The PDK used here is ASAP7 with modified .lib files: the timing, capacitance and power values were changed, while the .lef, .gds and wire RC files are unchanged. All results below are for the modified .lib, and differ from what the original PDK gives.

[src/rtl/fir_coe_loader.sv]
// FIR coefficient loader: serial word stream into a shadow bank, atomic swap to active bank.
// Optional FIR_COE_CHECKSUM_EN: trailing XOR word per frame, verified before the swap.
module fir_coe_loader #(
  parameter int _COE_WIDTH = 16,
  parameter int _COE_NUM   = 17
) (
  input  logic                           clk,
  input  logic                           reset,
  input  logic [_COE_WIDTH-1:0]          i_cfg_data,
  input  logic                           i_cfg_vld,
  input  logic                           i_cfg_last,
  output logic                           o_cfg_rdy,
  input  logic                           i_upd_allow,
  output logic [_COE_WIDTH*_COE_NUM-1:0] o_h_port,
  output logic                           o_h_upd,
  output logic                           o_err,
  output logic                           o_busy
);

`ifdef FIR_COE_CHECKSUM_EN
  localparam int FLEN = _COE_NUM + 1;
`else
  localparam int FLEN = _COE_NUM;
`endif
  localparam int CW = $clog2(_COE_NUM + 2);
  localparam int IW = (_COE_NUM > 1) ? $clog2(_COE_NUM) : 1;

  typedef enum logic [1:0] {
    IDLE,
    LOAD,
    DISCARD,
    WAIT_SWAP
  } state_e;

  state_e state_q;
  logic [CW-1:0] cnt_q;
  logic [_COE_NUM-1:0][_COE_WIDTH-1:0] shadow_q;
  logic [_COE_NUM-1:0][_COE_WIDTH-1:0] h_q;
  logic rdy_q;
  logic upd_q;
  logic err_q;
`ifdef FIR_COE_CHECKSUM_EN
  logic [_COE_WIDTH-1:0] csum_q;
`endif

  logic          acc;
  logic [CW-1:0] cnt_inc;
  logic          full;
  logic          wr_slot;

  assign acc     = i_cfg_vld & rdy_q;
  assign cnt_inc = cnt_q + CW'(1);
  assign full    = (cnt_inc == CW'(FLEN));
  assign wr_slot = (cnt_q < CW'(_COE_NUM));

  always_ff @(posedge clk or negedge reset) begin
    if (!reset) begin
      state_q  <= IDLE;
      cnt_q    <= '0;
      shadow_q <= '0;
      h_q      <= '0;
      rdy_q    <= 1'b0;
      upd_q    <= 1'b0;
      err_q    <= 1'b0;
`ifdef FIR_COE_CHECKSUM_EN
      csum_q   <= '0;
`endif
    end else begin
      upd_q <= 1'b0;
      err_q <= 1'b0;
      rdy_q <= 1'b1;
      unique case (state_q)
        IDLE: begin
          if (acc) begin
            shadow_q[0] <= i_cfg_data;
            cnt_q       <= CW'(1);
`ifdef FIR_COE_CHECKSUM_EN
            csum_q      <= i_cfg_data;
`endif
            if (i_cfg_last) begin
              if (FLEN == 1) begin
                state_q <= WAIT_SWAP;
                rdy_q   <= 1'b0;
              end else begin
                err_q <= 1'b1;
                cnt_q <= '0;
              end
            end else if (FLEN == 1) begin
              state_q <= DISCARD;
            end else begin
              state_q <= LOAD;
            end
          end
        end
        LOAD: begin
          if (acc) begin
            cnt_q <= cnt_inc;
            if (wr_slot) begin
              shadow_q[cnt_q[IW-1:0]] <= i_cfg_data;
`ifdef FIR_COE_CHECKSUM_EN
              csum_q <= csum_q ^ i_cfg_data;
`endif
            end
            if (i_cfg_last) begin
`ifdef FIR_COE_CHECKSUM_EN
              if (full && (csum_q == i_cfg_data)) begin
`else
              if (full) begin
`endif
                state_q <= WAIT_SWAP;
                rdy_q   <= 1'b0;
              end else begin
                state_q <= IDLE;
                err_q   <= 1'b1;
                cnt_q   <= '0;
              end
            end else if (full) begin
              state_q <= DISCARD;
            end
          end
        end
        DISCARD: begin
          if (acc && i_cfg_last) begin
            state_q <= IDLE;
            err_q   <= 1'b1;
            cnt_q   <= '0;
          end
        end
        WAIT_SWAP: begin
          if (i_upd_allow) begin
            h_q     <= shadow_q;
            upd_q   <= 1'b1;
            cnt_q   <= '0;
            state_q <= IDLE;
          end else begin
            rdy_q <= 1'b0;
          end
        end
        default: state_q <= IDLE;
      endcase
    end
  end

  assign o_cfg_rdy = rdy_q;
  assign o_h_port  = h_q;
  assign o_h_upd   = upd_q;
  assign o_err     = err_q;
  assign o_busy    = (state_q != IDLE);

endmodule

[config.mk]
export PLATFORM = asap7
export DESIGN_NAME = fir_coe_loader
export DESIGN_NICKNAME = d
export VERILOG_FILES = /design/src/rtl/fir_coe_loader.sv
export SDC_FILE = /design/constraint.sdc
export NUM_CORES = 1
export LEC_CHECK = 0
export BUFFER_PORTS_ARGS = -buffer_cell BUFx2_ASAP7_75t_R
export CORE_ASPECT_RATIO = 0.75
export CORE_MARGIN = 2.5
export CORE_UTILIZATION = 40
export CORNER = WC
export DETAILED_ROUTE_END_ITERATION = 10
export PLACE_DENSITY = 0.57
export SYNTH_ARGS = -nofsm -noshare
export SYNTH_HDL_FRONTEND = slang
export SYNTH_SLANG_ARGS = --single-unit
export TNS_END_PERCENT = 20
export WC_NLDM_LIB_FILES = /design/modified/asap7sc7p5t_AO_RVT_SS_nldm_211120.lib /design/modified/asap7sc7p5t_INVBUF_RVT_SS_nldm_220122.lib /design/modified/asap7sc7p5t_OA_RVT_SS_nldm_211120.lib /design/modified/asap7sc7p5t_SIMPLE_RVT_SS_nldm_211120.lib /design/modified/asap7sc7p5t_SEQ_RVT_SS_nldm_220123.lib
[constraint.sdc]
# times in ps, capacitances in fF
create_clock -name clk -period 510 [get_ports clk]
set_input_delay 51 -clock clk [delete_from_list [all_inputs] [get_ports clk]]
set_output_delay 51 -clock clk [all_outputs]
set_load 2 [all_outputs]
[asap7_excerpts/config.mk]
# From asap7/config.mk (excerpt)
# The design's config.mk overrides what is set with ?=.
export DONT_USE_CELLS          = *x1p*_ASAP7* *xp*_ASAP7*
export DONT_USE_CELLS          += SDF* ICG*
export MIN_ROUTING_LAYER       ?= M2
export MIN_CLK_ROUTING_LAYER   ?= M4
export MAX_ROUTING_LAYER       ?= M7
[asap7_excerpts/tech.lef]
# From asap7/lef/asap7_tech_1x_201209.lef (excerpt)
LAYER M1
  TYPE ROUTING ;
  DIRECTION VERTICAL ;
  PITCH 0.036 ;
  WIDTH 0.018 ;
END M1
LAYER M2
  TYPE ROUTING ;
  DIRECTION HORIZONTAL ;
  WIDTH 0.018 ;
  PITCH 0.045 0.036 ;
END M2
LAYER M3
  TYPE ROUTING ;
  DIRECTION VERTICAL ;
  PITCH 0.036 ;
  WIDTH 0.018 ;
END M3
LAYER M4
  TYPE ROUTING ;
  DIRECTION HORIZONTAL ;
  PITCH 0.048 ;
  WIDTH 0.024 ;
END M4
LAYER M5
  TYPE ROUTING ;
  DIRECTION VERTICAL ;
  PITCH 0.048 ;
  WIDTH 0.024 ;
END M5
LAYER M6
  TYPE ROUTING ;
  DIRECTION HORIZONTAL ;
  PITCH 0.064 ;
  WIDTH 0.032 ;
END M6
LAYER M7
  TYPE ROUTING ;
  DIRECTION VERTICAL ;
  PITCH 0.064 ;
  WIDTH 0.032 ;
  TYPE ROUTING ;
  DIRECTION VERTICAL ;
END M7
# From asap7/lef/asap7sc7p5t_28_R_1x_220121a.lef (excerpt)
SITE asap7sc7p5t
  CLASS CORE ;
  SIZE 0.054 BY 0.270 ;
END asap7sc7p5t
[asap7_excerpts/setRC.tcl]
# From asap7/setRC.tcl (excerpt)
# kohm/um and fF/um, for estimates until the routed wires are extracted.
set_layer_rc -layer M2 -resistance 4.62311E-02 -capacitance 1.84542E-01
set_layer_rc -layer M3 -resistance 3.63251E-02 -capacitance 1.53955E-01
set_layer_rc -layer M4 -resistance 2.03083E-02 -capacitance 1.89434E-01
set_layer_rc -layer M5 -resistance 1.93005E-02 -capacitance 1.71593E-01
set_layer_rc -layer M6 -resistance 1.18619E-02 -capacitance 1.76146E-01
set_layer_rc -layer M7 -resistance 1.25311E-02 -capacitance 1.47030E-01
set_wire_rc -signal -resistance 3.23151E-02 -capacitance 1.73323E-01
set_wire_rc -clock -resistance 5.13971E-02 -capacitance 1.44549E-01
[asap7_excerpts/modified/cells.lib]
/* modified .lib (not the original values) */
/* An excerpt, not the whole library; the values are the modified ones that the flow read. It holds,
   for a selection of cell families, the type with the most total area after synthesis of run 1. It
   also covers part of the worst setup path after synthesis of run 1. Delay tables are given for
   some arcs of that path, cut to the rows and columns near its slews and loads. The other tables
   are samples, cut to their first index points. Units and nominal conditions, the same in each
   file, are given once. Other cells, attributes and tables are omitted. */
/* /design/modified/asap7sc7p5t_AO_RVT_SS_nldm_211120.lib (modified) */
library (asap7sc7p5t_AO_RVT_SS_nldm_211120) {
  delay_model : table_lookup;
  capacitive_load_unit (1,ff);
  leakage_power_unit : "1pW";
  time_unit : "1ps";
  voltage_unit : "1V";
  nom_voltage : 0.63;
  lu_table_template (delay_template_7x7_x1) {
    variable_1 : input_net_transition;
    variable_2 : total_output_net_capacitance;
  }
  power_lut_template (power_template_7x7_x1) {
    variable_1 : input_transition_time;
    variable_2 : total_output_net_capacitance;
  }
  cell (AO21x1_ASAP7_75t_R) {
    area : 0.08748;
    leakage_power () {
      value : 1547.7;
    }
    pin (Y) {
      direction : output;
      function : "(A1 * A2) + (B)";
      max_capacitance : 46.08;
      internal_power () {
        related_pin : "B";
        when : "(!A1 * !A2)";
        rise_power (power_template_7x7_x1) {
          index_1 ("5, 10, 20");
          index_2 ("0.72, 1.44, 2.88");
          values ( \
            "0.101558, 0.104889, 0.107436", \
            "0.0986161, 0.102077, 0.104863", \
            "0.0932073, 0.0962691, 0.0997361" \
          );
        }
      }
    }
    pin (A1) {
      direction : input;
      capacitance : 0.509361;
    }
    pin (A2) {
      direction : input;
      capacitance : 0.522969;
    }
    pin (B) {
      direction : input;
      capacitance : 0.52385;
    }
  }
  cell (AOI21x1_ASAP7_75t_R) {
    area : 0.11664;
    pin (Y) {
      direction : output;
      function : "(!A1 * !B) + (!A2 * !B)";
      max_capacitance : 23.04;
      timing () {
        related_pin : "A2";
        timing_sense : negative_unate;
        timing_type : combinational;
        cell_rise (delay_template_7x7_x1) {
          index_1 ("20, 40, 80");
          index_2 ("0.36, 0.72");
          values ( \
            "14.6174, 16.7517", \
            "17.7656, 20.3295", \
            "21.9671, 25.1714" \
          );
        }
      }
    }
    pin (A1) {
      direction : input;
      capacitance : 1.01916;
    }
    pin (A2) {
      direction : input;
      capacitance : 0.876498;
    }
    pin (B) {
      direction : input;
      capacitance : 1.05569;
    }
  }
}
/* /design/modified/asap7sc7p5t_INVBUF_RVT_SS_nldm_220122.lib (modified) */
library (asap7sc7p5t_INVBUF_RVT_SS_nldm_211120) {
  lu_table_template (delay_template_7x7_x1) {
    variable_1 : input_net_transition;
    variable_2 : total_output_net_capacitance;
  }
  cell (BUFx2_ASAP7_75t_R) {
    area : 0.0729;
    leakage_power () {
      value : 1188.12;
    }
    pin (Y) {
      direction : output;
      function : "A";
      max_capacitance : 92.16;
      timing () {
        related_pin : "A";
        timing_sense : positive_unate;
        timing_type : combinational;
        cell_fall (delay_template_7x7_x1) {
          index_1 ("10, 20");
          index_2 ("5.76, 11.52");
          values ( \
            "32.2516, 43.3984", \
            "35.0405, 46.2071" \
          );
        }
      }
    }
    pin (A) {
      direction : input;
      capacitance : 0.67871;
    }
  }
  cell (BUFx4f_ASAP7_75t_R) {
    area : 0.11664;
    pin (Y) {
      direction : output;
      function : "A";
      max_capacitance : 184.32;
      timing () {
        related_pin : "A";
        timing_sense : positive_unate;
        timing_type : combinational;
        cell_fall (delay_template_7x7_x1) {
          index_1 ("10, 20, 40, 80");
          index_2 ("2.88, 5.76, 11.52");
          values ( \
            "21.4286, 24.9368, 30.9535", \
            "24.2254, 27.7282, 33.7446", \
            "29.5668, 33.1062, 39.1182", \
            "37.6412, 41.4041, 47.6186" \
          );
        }
      }
    }
    pin (A) {
      direction : input;
      capacitance : 1.27114;
    }
  }
  cell (INVx1_ASAP7_75t_R) {
    area : 0.04374;
    leakage_power () {
      value : 388.937;
    }
    pin (Y) {
      direction : output;
      function : "!A";
      max_capacitance : 46.08;
      timing () {
        related_pin : "A";
        timing_sense : negative_unate;
        timing_type : combinational;
        cell_fall (delay_template_7x7_x1) {
          index_1 ("40, 80, 160");
          index_2 ("1.44, 2.88, 5.76");
          values ( \
            "17.1795, 23.3047, 33.4869", \
            "23.5461, 32.1403, 44.7811", \
            "32.025, 43.8675, 61.8107" \
          );
        }
      }
    }
    pin (A) {
      direction : input;
      capacitance : 0.74082;
    }
  }
}
/* /design/modified/asap7sc7p5t_OA_RVT_SS_nldm_211120.lib (modified) */
library (asap7sc7p5t_OA_RVT_SS_nldm_211120) {
  lu_table_template (delay_template_7x7_x1) {
    variable_1 : input_net_transition;
    variable_2 : total_output_net_capacitance;
  }
  power_lut_template (power_template_7x7_x1) {
    variable_1 : input_transition_time;
    variable_2 : total_output_net_capacitance;
  }
  cell (OA21x2_ASAP7_75t_R) {
    area : 0.10206;
    leakage_power () {
      value : 1697.06;
    }
    pin (Y) {
      direction : output;
      function : "(A1 * B) + (A2 * B)";
      max_capacitance : 92.16;
      timing () {
        related_pin : "A1";
        timing_sense : positive_unate;
        timing_type : combinational;
        cell_rise (delay_template_7x7_x1) {
          index_1 ("5, 10, 20");
          index_2 ("1.44, 2.88");
          values ( \
            "22.346, 26.6396", \
            "23.479, 27.7786", \
            "26.0337, 30.3128" \
          );
        }
      }
      internal_power () {
        related_pin : "B";
        when : "(!A1 * A2)";
        rise_power (power_template_7x7_x1) {
          index_1 ("5, 10, 20");
          index_2 ("1.44, 2.88, 5.76");
          values ( \
            "0.229882, 0.239981, 0.249389", \
            "0.226666, 0.236409, 0.245979", \
            "0.221233, 0.230056, 0.239613" \
          );
        }
      }
    }
    pin (A1) {
      direction : input;
      capacitance : 0.661776;
    }
    pin (A2) {
      direction : input;
      capacitance : 0.700372;
    }
    pin (B) {
      direction : input;
      capacitance : 0.685774;
    }
  }
}
/* /design/modified/asap7sc7p5t_SIMPLE_RVT_SS_nldm_211120.lib (modified) */
library (asap7sc7p5t_SIMPLE_RVT_SS_nldm_211120) {
  lu_table_template (delay_template_7x7_x1) {
    variable_1 : input_net_transition;
    variable_2 : total_output_net_capacitance;
  }
  cell (AND4x1_ASAP7_75t_R) {
    area : 0.10206;
    leakage_power () {
      value : 1037.55;
    }
    pin (Y) {
      direction : output;
      function : "(A * B * C * D)";
      max_capacitance : 46.08;
      timing () {
        related_pin : "A";
        timing_sense : positive_unate;
        timing_type : combinational;
        cell_rise (delay_template_7x7_x1) {
          index_1 ("5, 10");
          index_2 ("0.72, 1.44, 2.88");
          values ( \
            "28.6034, 33.359, 41.429", \
            "29.3615, 34.1001, 42.11" \
          );
        }
      }
    }
    pin (A) {
      direction : input;
      capacitance : 0.553061;
    }
    pin (B) {
      direction : input;
      capacitance : 0.510941;
    }
    pin (C) {
      direction : input;
      capacitance : 0.507309;
    }
    pin (D) {
      direction : input;
      capacitance : 0.526481;
    }
  }
  cell (NAND2x1_ASAP7_75t_R) {
    area : 0.08748;
    leakage_power () {
      value : 642.537;
    }
    pin (Y) {
      direction : output;
      function : "(!A) + (!B)";
      max_capacitance : 46.08;
      timing () {
        related_pin : "A";
        timing_sense : negative_unate;
        timing_type : combinational;
        cell_rise (delay_template_7x7_x1) {
          index_1 ("5, 10, 20");
          index_2 ("0.72, 1.44, 2.88");
          values ( \
            "9.96349, 13.1228, 19.3082", \
            "11.0579, 14.2443, 20.4554", \
            "13.4127, 16.5797, 22.7911" \
          );
        }
      }
    }
    pin (A) {
      direction : input;
      capacitance : 1.13763;
    }
    pin (B) {
      direction : input;
      capacitance : 1.13707;
    }
  }
  cell (NOR2x1_ASAP7_75t_R) {
    area : 0.08748;
    leakage_power () {
      value : 1352.53;
    }
    pin (Y) {
      direction : output;
      function : "(!A * !B)";
      max_capacitance : 46.08;
      timing () {
        related_pin : "A";
        timing_sense : negative_unate;
        timing_type : combinational;
        cell_rise (delay_template_7x7_x1) {
          index_1 ("5, 10");
          index_2 ("0.72, 1.44");
          values ( \
            "10.1796, 13.5742", \
            "11.3711, 14.7908" \
          );
        }
      }
    }
    pin (A) {
      direction : input;
      capacitance : 1.03423;
    }
    pin (B) {
      direction : input;
      capacitance : 1.05122;
    }
  }
  cell (OR3x1_ASAP7_75t_R) {
    area : 0.08748;
    pin (Y) {
      direction : output;
      function : "(A) + (B) + (C)";
      max_capacitance : 46.08;
      timing () {
        related_pin : "B";
        timing_sense : positive_unate;
        timing_type : combinational;
        cell_fall (delay_template_7x7_x1) {
          index_1 ("20, 40, 80");
          index_2 ("0.72, 1.44");
          values ( \
            "42.8822, 48.071", \
            "46.9735, 52.176", \
            "54.0223, 59.4338" \
          );
        }
      }
    }
    pin (A) {
      direction : input;
      capacitance : 0.576638;
    }
    pin (B) {
      direction : input;
      capacitance : 0.536448;
    }
    pin (C) {
      direction : input;
      capacitance : 0.536995;
    }
  }
  cell (OR5x1_ASAP7_75t_R) {
    area : 0.11664;
    leakage_power () {
      value : 619.801;
    }
    pin (Y) {
      direction : output;
      function : "(A) + (B) + (C) + (D) + (E)";
      max_capacitance : 46.08;
      timing () {
        related_pin : "B";
        timing_sense : positive_unate;
        timing_type : combinational;
        cell_fall (delay_template_7x7_x1) {
          index_1 ("20, 40");
          index_2 ("1.44, 2.88");
          values ( \
            "68.7665, 79.2725", \
            "72.2256, 82.7172" \
          );
        }
      }
    }
    pin (A) {
      direction : input;
      capacitance : 0.507211;
    }
    pin (B) {
      direction : input;
      capacitance : 0.456476;
    }
    pin (C) {
      direction : input;
      capacitance : 0.454854;
    }
    pin (D) {
      direction : input;
      capacitance : 0.456198;
    }
    pin (E) {
      direction : input;
      capacitance : 0.495254;
    }
  }
  cell (TIEHIx1_ASAP7_75t_R) {
    area : 0.04374;
    leakage_power () {
      value : 0.789964;
    }
    pin (H) {
      direction : output;
      function : "1";
    }
  }
  cell (XNOR2x2_ASAP7_75t_R) {
    area : 0.16038;
    leakage_power () {
      value : 2427.17;
    }
    pin (Y) {
      direction : output;
      function : "(A * B) + (!A * !B)";
      max_capacitance : 92.16;
      timing () {
        related_pin : "A";
        timing_sense : positive_unate;
        timing_type : combinational;
        when : "B";
        cell_rise (delay_template_7x7_x1) {
          index_1 ("5, 10, 20");
          index_2 ("1.44, 2.88, 5.76");
          values ( \
            "24.4917, 29.0116, 36.8213", \
            "25.5081, 30.0297, 37.8401", \
            "27.5114, 32.0247, 39.8375" \
          );
        }
      }
    }
    pin (A) {
      direction : input;
      capacitance : 1.09165;
    }
    pin (B) {
      direction : input;
      capacitance : 1.03914;
    }
  }
}
/* /design/modified/asap7sc7p5t_SEQ_RVT_SS_nldm_220123.lib (modified) */
library (asap7sc7p5t_SEQ_RVT_SS_nldm_220123) {
  lu_table_template (delay_template_7x7) {
    variable_1 : input_net_transition;
    variable_2 : total_output_net_capacitance;
  }
  power_lut_template (passive_power_template_7x1) {
    variable_1 : input_transition_time;
  }
  cell (DFFASRHQNx1_ASAP7_75t_R) {
    area : 0.37908;
    leakage_power () {
      value : 2843.12;
    }
    pin (QN) {
      direction : output;
      function : "IQN";
      max_capacitance : 46.08;
      timing () {
        related_pin : "CLK";
        timing_sense : non_unate;
        timing_type : rising_edge;
        cell_rise (delay_template_7x7) {
          index_1 ("5, 10, 20");
          index_2 ("1.44, 2.88, 5.76");
          values ( \
            "48.4543, 56.2742, 69.2166", \
            "49.5312, 57.3488, 70.2908", \
            "51.6923, 59.5109, 72.453" \
          );
        }
      }
    }
    pin (CLK) {
      direction : input;
      capacitance : 0.590216;
      internal_power () {
        when : "(!D * !RESETN * !SETN * !QN)";
        rise_power (passive_power_template_7x1) {
          index_1 ("5, 10, 20");
          values ( \
            "0.203777, 0.202268, 0.199878" \
          );
        }
      }
    }
    pin (D) {
      direction : input;
      capacitance : 0.717823;
    }
    pin (RESETN) {
      direction : input;
      capacitance : 0.957474;
    }
    pin (SETN) {
      direction : input;
      capacitance : 1.39592;
    }
    ff (IQN,IQNN) {
      clear : "!SETN";
      clocked_on : "CLK";
      next_state : "!D";
      preset : "!RESETN";
    }
  }
}
The following results are with the modified .lib, not the original.
# ---- Use of the excerpt's cells after synthesis of run 1
# cell_type n total_area_um2
set synth_cells_by_type {}
lappend synth_cells_by_type {DFFASRHQNx1 554 210.010}
lappend synth_cells_by_type {OA21x2 435 44.396}
lappend synth_cells_by_type {AO21x1 280 24.494}
lappend synth_cells_by_type {INVx1 511 22.351}
lappend synth_cells_by_type {BUFx2 214 15.601}
lappend synth_cells_by_type {OR5x1 97 11.314}
lappend synth_cells_by_type {AND4x1 85 8.675}
lappend synth_cells_by_type {AOI21x1 64 7.465}
lappend synth_cells_by_type {NAND2x1 69 6.036}
lappend synth_cells_by_type {OR3x1 10 0.875}
lappend synth_cells_by_type {NOR2x1 4 0.350}
lappend synth_cells_by_type {XNOR2x2 1 0.160}
lappend synth_cells_by_type {BUFx4f 1 0.117}
lappend synth_cells_by_type {TIEHIx1 1 0.044}
lappend synth_cells_by_type {{types not in the excerpt (11)} 123 12.422}
lappend synth_cells_by_type {total 2449 364.310}

# ---- Cell delays on the worst setup path before layout of run 1
# OpenSTA, ideal clock, no wires.
dict set report synth_launch {
  kind {flip-flop to flip-flop}
  launch_clock_arrival_ps 0.0
}
# cell_type pins edges input_transition_ps fanout load_cap_fF arc_delay_ps out_arrival_ps
set synth_arcs {}
lappend synth_arcs {DFFASRHQNx1 CLK->QN rise->rise 0.0 6 3.82 59.4 59.4}
lappend synth_arcs {INVx1 A->Y rise->fall 43.4 5 2.38 21.9 81.3}
lappend synth_arcs {OR5x1 B->Y fall->fall 24.1 3 2.02 73.7 155.0}
lappend synth_arcs {BUFx3 A->Y fall->fall 37.7 10 6.22 35.5 190.5}
lappend synth_arcs {OR3x1 B->Y fall->fall 21.7 1 0.68 42.9 233.4}
lappend synth_arcs {BUFx2 A->Y fall->fall 17.5 7 6.16 35.1 268.5}
lappend synth_arcs {BUFx4f A->Y fall->fall 28.8 10 8.74 33.2 301.7}
lappend synth_arcs {AOI21x1 A2->Y fall->rise 22.3 1 0.72 17.2 318.9}
dict set report synth_path_end {
  arrival_time_ps 318.9
  t_required_ps 489.0
  slack_ps 170.1
}

The following results are with the modified .lib, not the original.
==> impl_metrics.toml, run 1 <==
[die]
start_util_pct = 40.4
die_h_um = 31.1
dieArea_mm2 = 0.00124
rows = 96
die_w_um = 39.8
pin_count = 297
coreArea_um2 = 901

[sta]
skew_ps = 15.8
min_period_over_period_pct = 89.3
rsz0062_at_grt = "false"
tightest_slew_ps = 366
maxSlewViolCount = 55
period_needed_ps = 456
fmax_ghz = 2.19
setup_violations = 0
finalSetupTns_ps = 0
slew-limit-headroom_pct = -14.4
hold_viol = 0

[power]
p_leak_nw = 2640
p_sw_mw = 1.58
combPwrFrac_pct = 45.9
p_int_mw = 2.96
power.total_mw = 4.55
pwr-share-seq_pct = 32.0
cellPowerDensity_mw_per_mm2 = 10900
ir_worst_vdd_v = 0.00475
p_clk_share_pct = 22.1
p_sw_share_pct = 34.8

[detailed_routing]
dr.first_iter.drc_count = 625
ant_nets = 0
first_pass_iters = 4
vias_per_cell = 7.72
routed_wl_um = 10200
vias = 26400
routedWlPerCell_um = 2.97
route.detailed.drc = 0

[yosys]
yosysUniqueCellTypes = 25
synth_cells = 2449
yosysTopAreaCell = "DFFASRHQNx1"
synth_seq_cells = 554
synth.avg_cell_area_um2 = 0.149
ys_warn_count = 1
yosys.area.top_type_share_pct = 57.6
netlist_top_cells_area = "DFFASRHQNx1 (58%), OA21x2 (12%), AO21x1 (6.7%)"
synth.yosys.seq_area_share_pct = 57.6
syn_area_um2 = 364

[cells_and_area]
fin_cells = 3420
antenna_cells = 0
final_cell_mix = "DFFASRHQNx1 (554), TIEHIx1 (554), INVx1 (509)"
drive_above_1_share_pct = 26.5
final_nets = 3179
syn_to_final_growth_pct = 14.9
n_fill_cell = 4686

[setup_path]
crit_type = "reg -> reg"
critPathMaxFanout = 103
worst_setup_path_start_kind = "flop"
crit_required_ps = 621
crit_path_end_kind = "flop"
reg2reg_depth = 4
cp_data_arrival_time_ps = 567

[outcome]
outcome = "complete, but fails checks"
failed_checks = "slew limit"

[hold_path]
min_path_type = "in -> reg"
min_delay_path_depth = 2

[global_route]
grt_pass1_vias = 22600
grt_usage_pct = 9.47
grt_overflow = 0
grt_max_degree = 210
grt_pass1_wl_um = 14700

[clocking]
h-tree-depth = 1
cts_made_buffers = 28
clk_latency_ps = 124
cts_tree = "done"
clkTransAtPathRegs_ps = 25
cts_sinks = 554
cts_root_buffer = "BUFx8"
clock_path_buffers = 3

[placed_design]
dp_hpwl_um = 6380
gp_congestion = 0.555
dp_cells = 3361
port_buffers = 296

[job]
max-cap-violations = 0
==> metal layers <==
metal	GRT usage (%)	vias up	wire [µm]	part of all wire, %
M1	-	8954	-	-
M6	0	0	0	0
M4	2.92	299	1110	11
M7	0	-	0	0
M2	22.2	15400	3740	37
M5	1.87	2	366	3.6
M3	19.2	1794	4950	49
==> timing repair <==
action,in CTS,in global routing
hold buffers,8,0
hold endpoints to repair,49,0
setup buffers,0,0
setup endpoints to repair,0,0
==> flip-flops by register name, summed over array words and instances, names as in the netlist <==
register and cells:
o_cfg_rdy 1, o_h_port 272, shadow_q 272, o_err 1, o_h_upd 1, cnt_q 5
state_q 2
==> kinds of logic (layout without fill, tap and decap cells) <==
| group | after synthesis | in the layout | synth area share, % |
|---|---|---|---|
| other cells | 1 | 554 | 0.0120 |
| buf+inv | 732 | 909 | 10.6 |
| flops | 554 | 554 | 57.6 |
| simple gates | 372 | 372 | 10.4 |
| compound gates | 789 | 789 | 21.3 |
| xor+xnor | 1 | 1 | 0.0440 |
==> synth_stat cells <==
master       instances
INVx1              511
DFFASRHQNx1        554
BUFx2              214
BUFx4f               1
OA21x2             435
AND3x1              27
AO32x1               3
AND2x2               6
AO21x1             280
AOI21x1             64
OR4x1               66
NOR3x1               1
AND5x1               7
OA33x2               1
TIEHIx1              1
NAND2x1             69
AO22x1               1
AO221x1              3
AND4x1              85
OR3x1               10
NOR2x1               4
OAI21x1              2
XNOR2x2              1
BUFx3                6
OR5x1               97
==> path summary, 6_finish.rpt <==
path / from / slack (ps) / endpoint
worst max-delay path: state_q[0] / 54 / shadow_q[105]
worst min-delay path: i_cfg_data[0] / 8 / shadow_q[0]
worst max register to register: state_q[0] / 54 / shadow_q[105]
worst min register to register: shadow_q[207] / 52 / o_h_port[207]
max in group asynchronous: reset / 371 / o_h_port[248]
min in group asynchronous: reset / 15 / o_h_upd
==> power by group through the flow <==
stage | Clock (mW) | Sequential, mW | Combinational [mW]
6_report | 1.00 | 1.46 | 2.09
3_3_place_gp | 0 | 1.47 | 2.09
5_1_grt | 1.04 | 1.47 | 2.18
4_1_cts | 1.01 | 1.46 | 2.11
3_5_place_dp | 0 | 1.48 | 2.10
2_1_floorplan | 0 | 1.45 | 1.55
==> critical path, stage by stage, from the launching register on <==
cell	delay [ps]
DFFASRHQNx1	91
OR5x1	126
BUFx6f	61
OR5x1	87
OA21x2	23
==> area by class of cell <==
type | instances | area [µm²] | area share [%]
repair buffers | 347 | 27.0 | 6.45
tie cells | 554 | 24.2 | 5.79
well taps | 241 | 7.03 | 1.68
clock buffers | 45 | 11.4 | 2.73
flip-flops and latches | 554 | 210 | 50.2
inverters | 511 | 22.4 | 5.35
clock inverters | 6 | 0.744 | 0.178
multi-input cells | 1162 | 116 | 27.6
==> stage by stage <==
step	setup WS, ps	util (%)	instance area, µm²	hold WS (ps)
global route	56.4	46.4	419	4.00
finish	54.4	46.4	419	8.28
CTS	79.7	46.4	419	1.19
global placement	99.7	45.0	406	55.1
floorplan	170	-	388	34.6
detailed placement	91.2	45.0	406	55.4
(Power assumes the default switching activity.)
==> inputs of run 2 (changes only) <==
--- a/config.mk
+++ b/config.mk
@@ -8,10 +8,10 @@
 export BUFFER_PORTS_ARGS = -buffer_cell BUFx2_ASAP7_75t_R
 export CORE_ASPECT_RATIO = 0.75
 export CORE_MARGIN = 2.5
-export CORE_UTILIZATION = 40
+export CORE_UTILIZATION = 59
 export CORNER = WC
 export DETAILED_ROUTE_END_ITERATION = 10
-export PLACE_DENSITY = 0.57
+export PLACE_DENSITY = 0.79
 export SYNTH_ARGS = -nofsm -noshare
 export SYNTH_HDL_FRONTEND = slang
 export SYNTH_SLANG_ARGS = --single-unit
==> constraint.sdc (replaced) <==
# times in ps, capacitances in fF
create_clock -name clk -period 450 [get_ports clk]
set_input_delay 45 -clock clk [delete_from_list [all_inputs] [get_ports clk]]
set_output_delay 45 -clock clk [all_outputs]
set_load 2 [all_outputs]
The following results are with the modified .lib, not the original.
==> impl_metrics.toml, run 2 (same netlist as run 1, synthesis figures left out) <==
[job]
max-cap-violations = 0

[clocking]
cts_tree = "done"
cts_made_buffers = 26
cts_resized = 0
cts_sinks = 554
clk_latency_ps = 120
cts_hold_repair.buffers = 10
clock_path_buffers = 3
cts_setup_buffers = 0
h-tree-depth = 1
clkTransAtPathRegs_ps = 26
cts_root_buffer = "BUFx8"

[cells_and_area]
final_nets = 3187
drive_above_1_share_pct = 26.6
final_cell_mix = "DFFASRHQNx1 (554), TIEHIx1 (554), INVx1 (509)"
final_core_util_pct = 69.1
syn_to_final_growth_pct = 14.4
antenna_cells = 0

[outcome]
outcome = "finished clean"

[sta]
skew_ps = 15.6
setup_violations = 0
holdWs_ps = 5.27
tightest_slew_ps = 293
maxSlewViolCount = 0
rsz0062_at_grt = "false"
fmax_ghz = 2.26
finalSetupTns_ps = 0
period_needed_ps = 443
slew-limit-headroom_pct = 8.48
hold_viol = 0
min_period_over_period_pct = 98.5

[die]
start_util_pct = 60.4
coreArea_um2 = 603
die_h_um = 26.5
pin_count = 297
rows = 78
dieArea_um2 = 894
die_w_um = 33.7

[global_route]
grt_pass1_wl_um = 13800
grt_overflow = 0
grt_max_degree = 155
grt_usage_pct = 12.0
grt_pass1_vias = 23100

[detailed_routing]
first_pass_iters = 4
vias = 26900
route.detailed.drc = 0
dr.first_iter.drc_count = 900
ant_nets = 0
vias_per_cell = 7.96
routedWlPerCell_um = 2.75
routed_wl_um = 9310

[setup_path]
r2r-start = "state_q[1]"
critPathMaxFanout = 99
crit_required_ps = 553
startpoint = "state_q[1]"
crit_path_end_kind = "flop"
crit_type = "reg -> reg"
cp_data_arrival_time_ps = 546
worst_setup_path_start_kind = "flop"

[power]
ir_worst_vdd_v = 0.00707
cellPowerDensity_mw_per_mm2 = 12200
power.total_mw = 5.07
p_leak_nw = 2630

[hold_path]
min-delay-start = "i_cfg_data[11]"
min_path_type = "in -> reg"

[placed_design]
port_buffers = 296
gp_congestion = 0.579
dp_hpwl_um = 6120
run 2: cell types whose count changed in the layout (fill, tap and decap cells not counted), moves of 3 or more:
| cell | delta |
|---|---|
| BUFx10 | +5 |
| BUFx24 | -3 |
| BUFx5 | +3 |
| BUFx2 | +3 |
run 2: final cells by class:
type	instances	area, µm²
Inverter	511	22.4
Clock buffer	40	10.3
Tie cell	554	24.2
Clock inverter	6	0.773
Timing Repair Buffer	357	27.6
Sequential cell	554	210
Tap cell	196	5.72
Multi-Input combinational cell	1162	116
Fill cell	3086	186
run 2: worst paths after layout:
path | to | slack [ps] | cells after the start
max | shadow_q[216] | 7 | 5
min | shadow_q[11] | 5 | 2
max reg2reg | shadow_q[216] | 7 | 5
min reg2reg | o_h_port[19] | 52 | 2
max in group asynchronous | o_h_port[205] | 338 | 3
min in group asynchronous | shadow_q[181] | 7 | 3
run 2: routing by layer:
layer	share of wire [%]	up-vias	wire, µm	GRT usage (%)
M7	0	-	0	0
M6	0.043	0	4	0
M5	4.1	6	379	2.65
M4	16	333	1520	3.89
M3	49	2758	4590	24.9
M2	30	14800	2810	27.6
M1	-	8967	-	-
run 2: metrics by stage:
step | worst slack (ps) | instances | cell area, µm²
after floorplan | 110 | 3002 | 388
after global placement | 52.7 | 3324 | 405
after detailed placement | 53.0 | 3324 | 405
after CTS | 41.6 | 3380 | 417
after global routing | 11.5 | 3380 | 417
final | 6.77 | 3380 | 417
run 2: critical path: stages (launching register included):
cell and delay, ps:
DFFASRHQNx1 76, INVx1 27, OR5x1 87, BUFx5 63, OR5x1 90, OA21x2 24
run 2: power breakdown:
group          switching, mW  internal, mW  total (mW)
clock network          0.479         0.579        1.06
registers              0.189          1.47        1.66
logic                   1.11          1.25        2.36
==> inputs of run 3 (changes only) <==
--- a/config.mk
+++ b/config.mk
@@ -5,11 +5,13 @@
 export SDC_FILE = /design/constraint.sdc
 export NUM_CORES = 1
 export LEC_CHECK = 0
+export ABC_AREA = 1
 export BUFFER_PORTS_ARGS = -buffer_cell BUFx2_ASAP7_75t_R
 export CORE_ASPECT_RATIO = 0.75
 export CORE_MARGIN = 2.5
-export CORE_UTILIZATION = 59
+export CORE_UTILIZATION = 60
 export CORNER = WC
+export CTS_CLUSTER_SIZE = 40
 export DETAILED_ROUTE_END_ITERATION = 10
 export PLACE_DENSITY = 0.79
 export SYNTH_ARGS = -nofsm -noshare
The following results are with the modified .lib, not the original.
==> impl_metrics.toml, run 3 <==
[clocking]
clk_latency_ps = 122
cts_tree = "done"
cts_made_buffers = 26
clock_path_buffers = 3
cts_setup_buffers = 0
cts_root_buffer = "BUFx8"
cts_hold_repair.buffers = 32
clkTransAtPathRegs_ps = 33
h-tree-depth = 1
cts_sinks = 554

[global_route]
grt-busiest-layer = "M2"
m2_usage_pct = 25.3
grt_pass1_vias = 22000
grt_usage_pct = 10.8
grt_max_degree = 111
grtUsagem3_pct = 22.7
gr-usage-m4_pct = 3.28
grt_overflow = 0
grt_pass1_wl_um = 12900

[setup_path]
cp_data_arrival_time_ps = 511
cp_top_family = "simple AND/OR/NAND/NOR gates"
reg2reg_depth = 7
crit_required_ps = 540
critPathMaxFanout = 19
worst_setup_path_start_kind = "flop"
r2r-start = "cnt_q[0]"
path_cells = "AND2x4, NAND2x2, NAND2x2, NAND3x2, BUFx2, OAI21x1, NAND2x2"
critical-path-max-stage-delay_ps = 95
crit_path_end_kind = "flop"
slowest_stage = "BUFx2"
cp_num_buf_inv = 1
r2r_slack_ps = 29
r2r-end = "shadow_q[201]"
startpoint = "cnt_q[0]"
crit_type = "reg -> reg"
cp_common_cell = "NAND2x2"

[detailed_routing]
routedWlPerCell_um = 2.38
dr.first_iter.drc_count = 732
ant_nets = 0
routed_wl_um = 8580
vias_per_cell = 6.83
route.detailed.drc = 0
vias = 24600
first_pass_iters = 4

[hold_path]
holdPathEnd = "shadow_q[162]"
min_path_type = "in -> reg"
min-delay-start = "i_cfg_data[2]"
min_delay_path_depth = 3

[sta]
min_period_over_period_pct = 93.5
setup_violations = 0
rsz0062_at_grt = "false"
slew-limit-headroom_pct = 28.4
period_needed_ps = 421
finalSetupTns_ps = 0
fmax_ghz = 2.38
hold_viol = 0
tightest_slew_ps = 229
maxSlewViolCount = 0
holdWs_ps = 6.60
skew_ps = 20.1

[yosys]
ys.flop_type = "DFFASRHQNx1"
yosysTopAreaCell = "DFFASRHQNx1"
synth.yosys.seq_area_share_pct = 54.0
synth_seq_cells = 554
synthTopCellsByCount = "DFFASRHQNx1 (554), INVx1 (509), NAND2x1 (308)"
synth_cells = 2566
ys_warn_count = 1
synth.avg_cell_area_um2 = 0.151
yosysMostFrequentCell = "DFFASRHQNx1"
yosys.area.top_type_share_pct = 54.0
yosysUniqueCellTypes = 27
syn_area_um2 = 389
netlist_top_cells_area = "DFFASRHQNx1 (54%), NAND2x1 (6.9%), OAI21x1 (6.1%)"
synth-async-reset-ratio_pct = 100

[cells_and_area]
syn_to_final_growth_pct = 13.9
n_fill_cell = 3181
final_nets = 3406
register_area_um2 = 210
drive_above_1_share_pct = 20.9
fin_area_um2 = 443
fin_cells = 3604
multi_input_area_um2 = 138
final_cell_mix = "DFFASRHQNx1 (554), TIEHIx1 (554), INVx1 (508)"
antenna_cells = 0

[die]
coreArea_um2 = 633
die_h_um = 27.0
rows = 80
dieArea_um2 = 930
die_w_um = 34.4
pin_count = 297
start_util_pct = 61.4

[power]
cellPowerDensity_mw_per_mm2 = 11100
p_leak_nw = 2720
ir_worst_vdd_v = 0.00687

[placed_design]
dp_hpwl_um = 6150
port_buffers = 296
dp_cells = 3526
gp_congestion = 0.578
place_area_um2 = 430

[outcome]
outcome = "finished clean"

[job]
max-cap-violations = 0
run 3: through the flow:
| step | setup slack, ps | total power [mW] | utilization, % |
|---|---|---|---|
| floorplan | 154 | 3.27 | - |
| global placement | 66.2 | 3.91 | 67.9 |
| detailed placement | 55.2 | 3.93 | 67.9 |
| CTS | 41.8 | 4.93 | 69.9 |
| global route | 21.9 | 5.06 | 69.9 |
| finish | 29.2 | 4.91 | 69.9 |
run 3: layout make-up:
class	instances	share of cell area (%)
flip-flops and latches	554	47.4
inverters	515	5.12
clock buffers	36	2.06
tie cells	554	5.47
multi-input cells	1346	31.2
clock inverters	10	0.254
repair buffers	388	7.09
well taps	201	1.32
run 3: logic make-up after synthesis:
| family | share of synthesized area (%) |
|---|---|
| AOI/OAI and AO/OA | 14.5 |
| xor gates and xnor gates | 0.0825 |
| buffers and inverters | 10.4 |
| DFF | 54.0 |
| other | 0.0113 |
| and+or+nand+nor | 21.0 |
run 3: worst register-to-register path, stage delays in order, from the launching register on:
cell and delay (ps):
DFFASRHQNx1 79, AND2x4 46, NAND2x2 30, NAND2x2 22
NAND3x2 56, BUFx2 106, OAI21x1 35, NAND2x2 16
run 3: how the worst max path moves through the flow:
| stage | cells past startpoint | endpoint |
|---|---|---|
| after detailed placement | 7 | shadow_q[137] |
| final | 7 | shadow_q[201] |
| after floorplan | 9 | shadow_q[113] |
| after global placement | 7 | shadow_q[141] |
| after CTS | 7 | shadow_q[205] |
| after global routing | 7 | shadow_q[204] |
run 3: report_power, final:
group | internal [mW] | total [mW] | switching, mW
sequential | 1.51 | 1.80 | 0.289
clock | 0.519 | 0.999 | 0.480
combinational | 1.02 | 2.11 | 1.08
run 3: per-layer routing:
layer,up-vias,wire length [µm]
M1,8751,-
M2,13700,2760
M3,1898,4340
M4,249,1210
M5,0,278
M6,0,0
M7,-,0
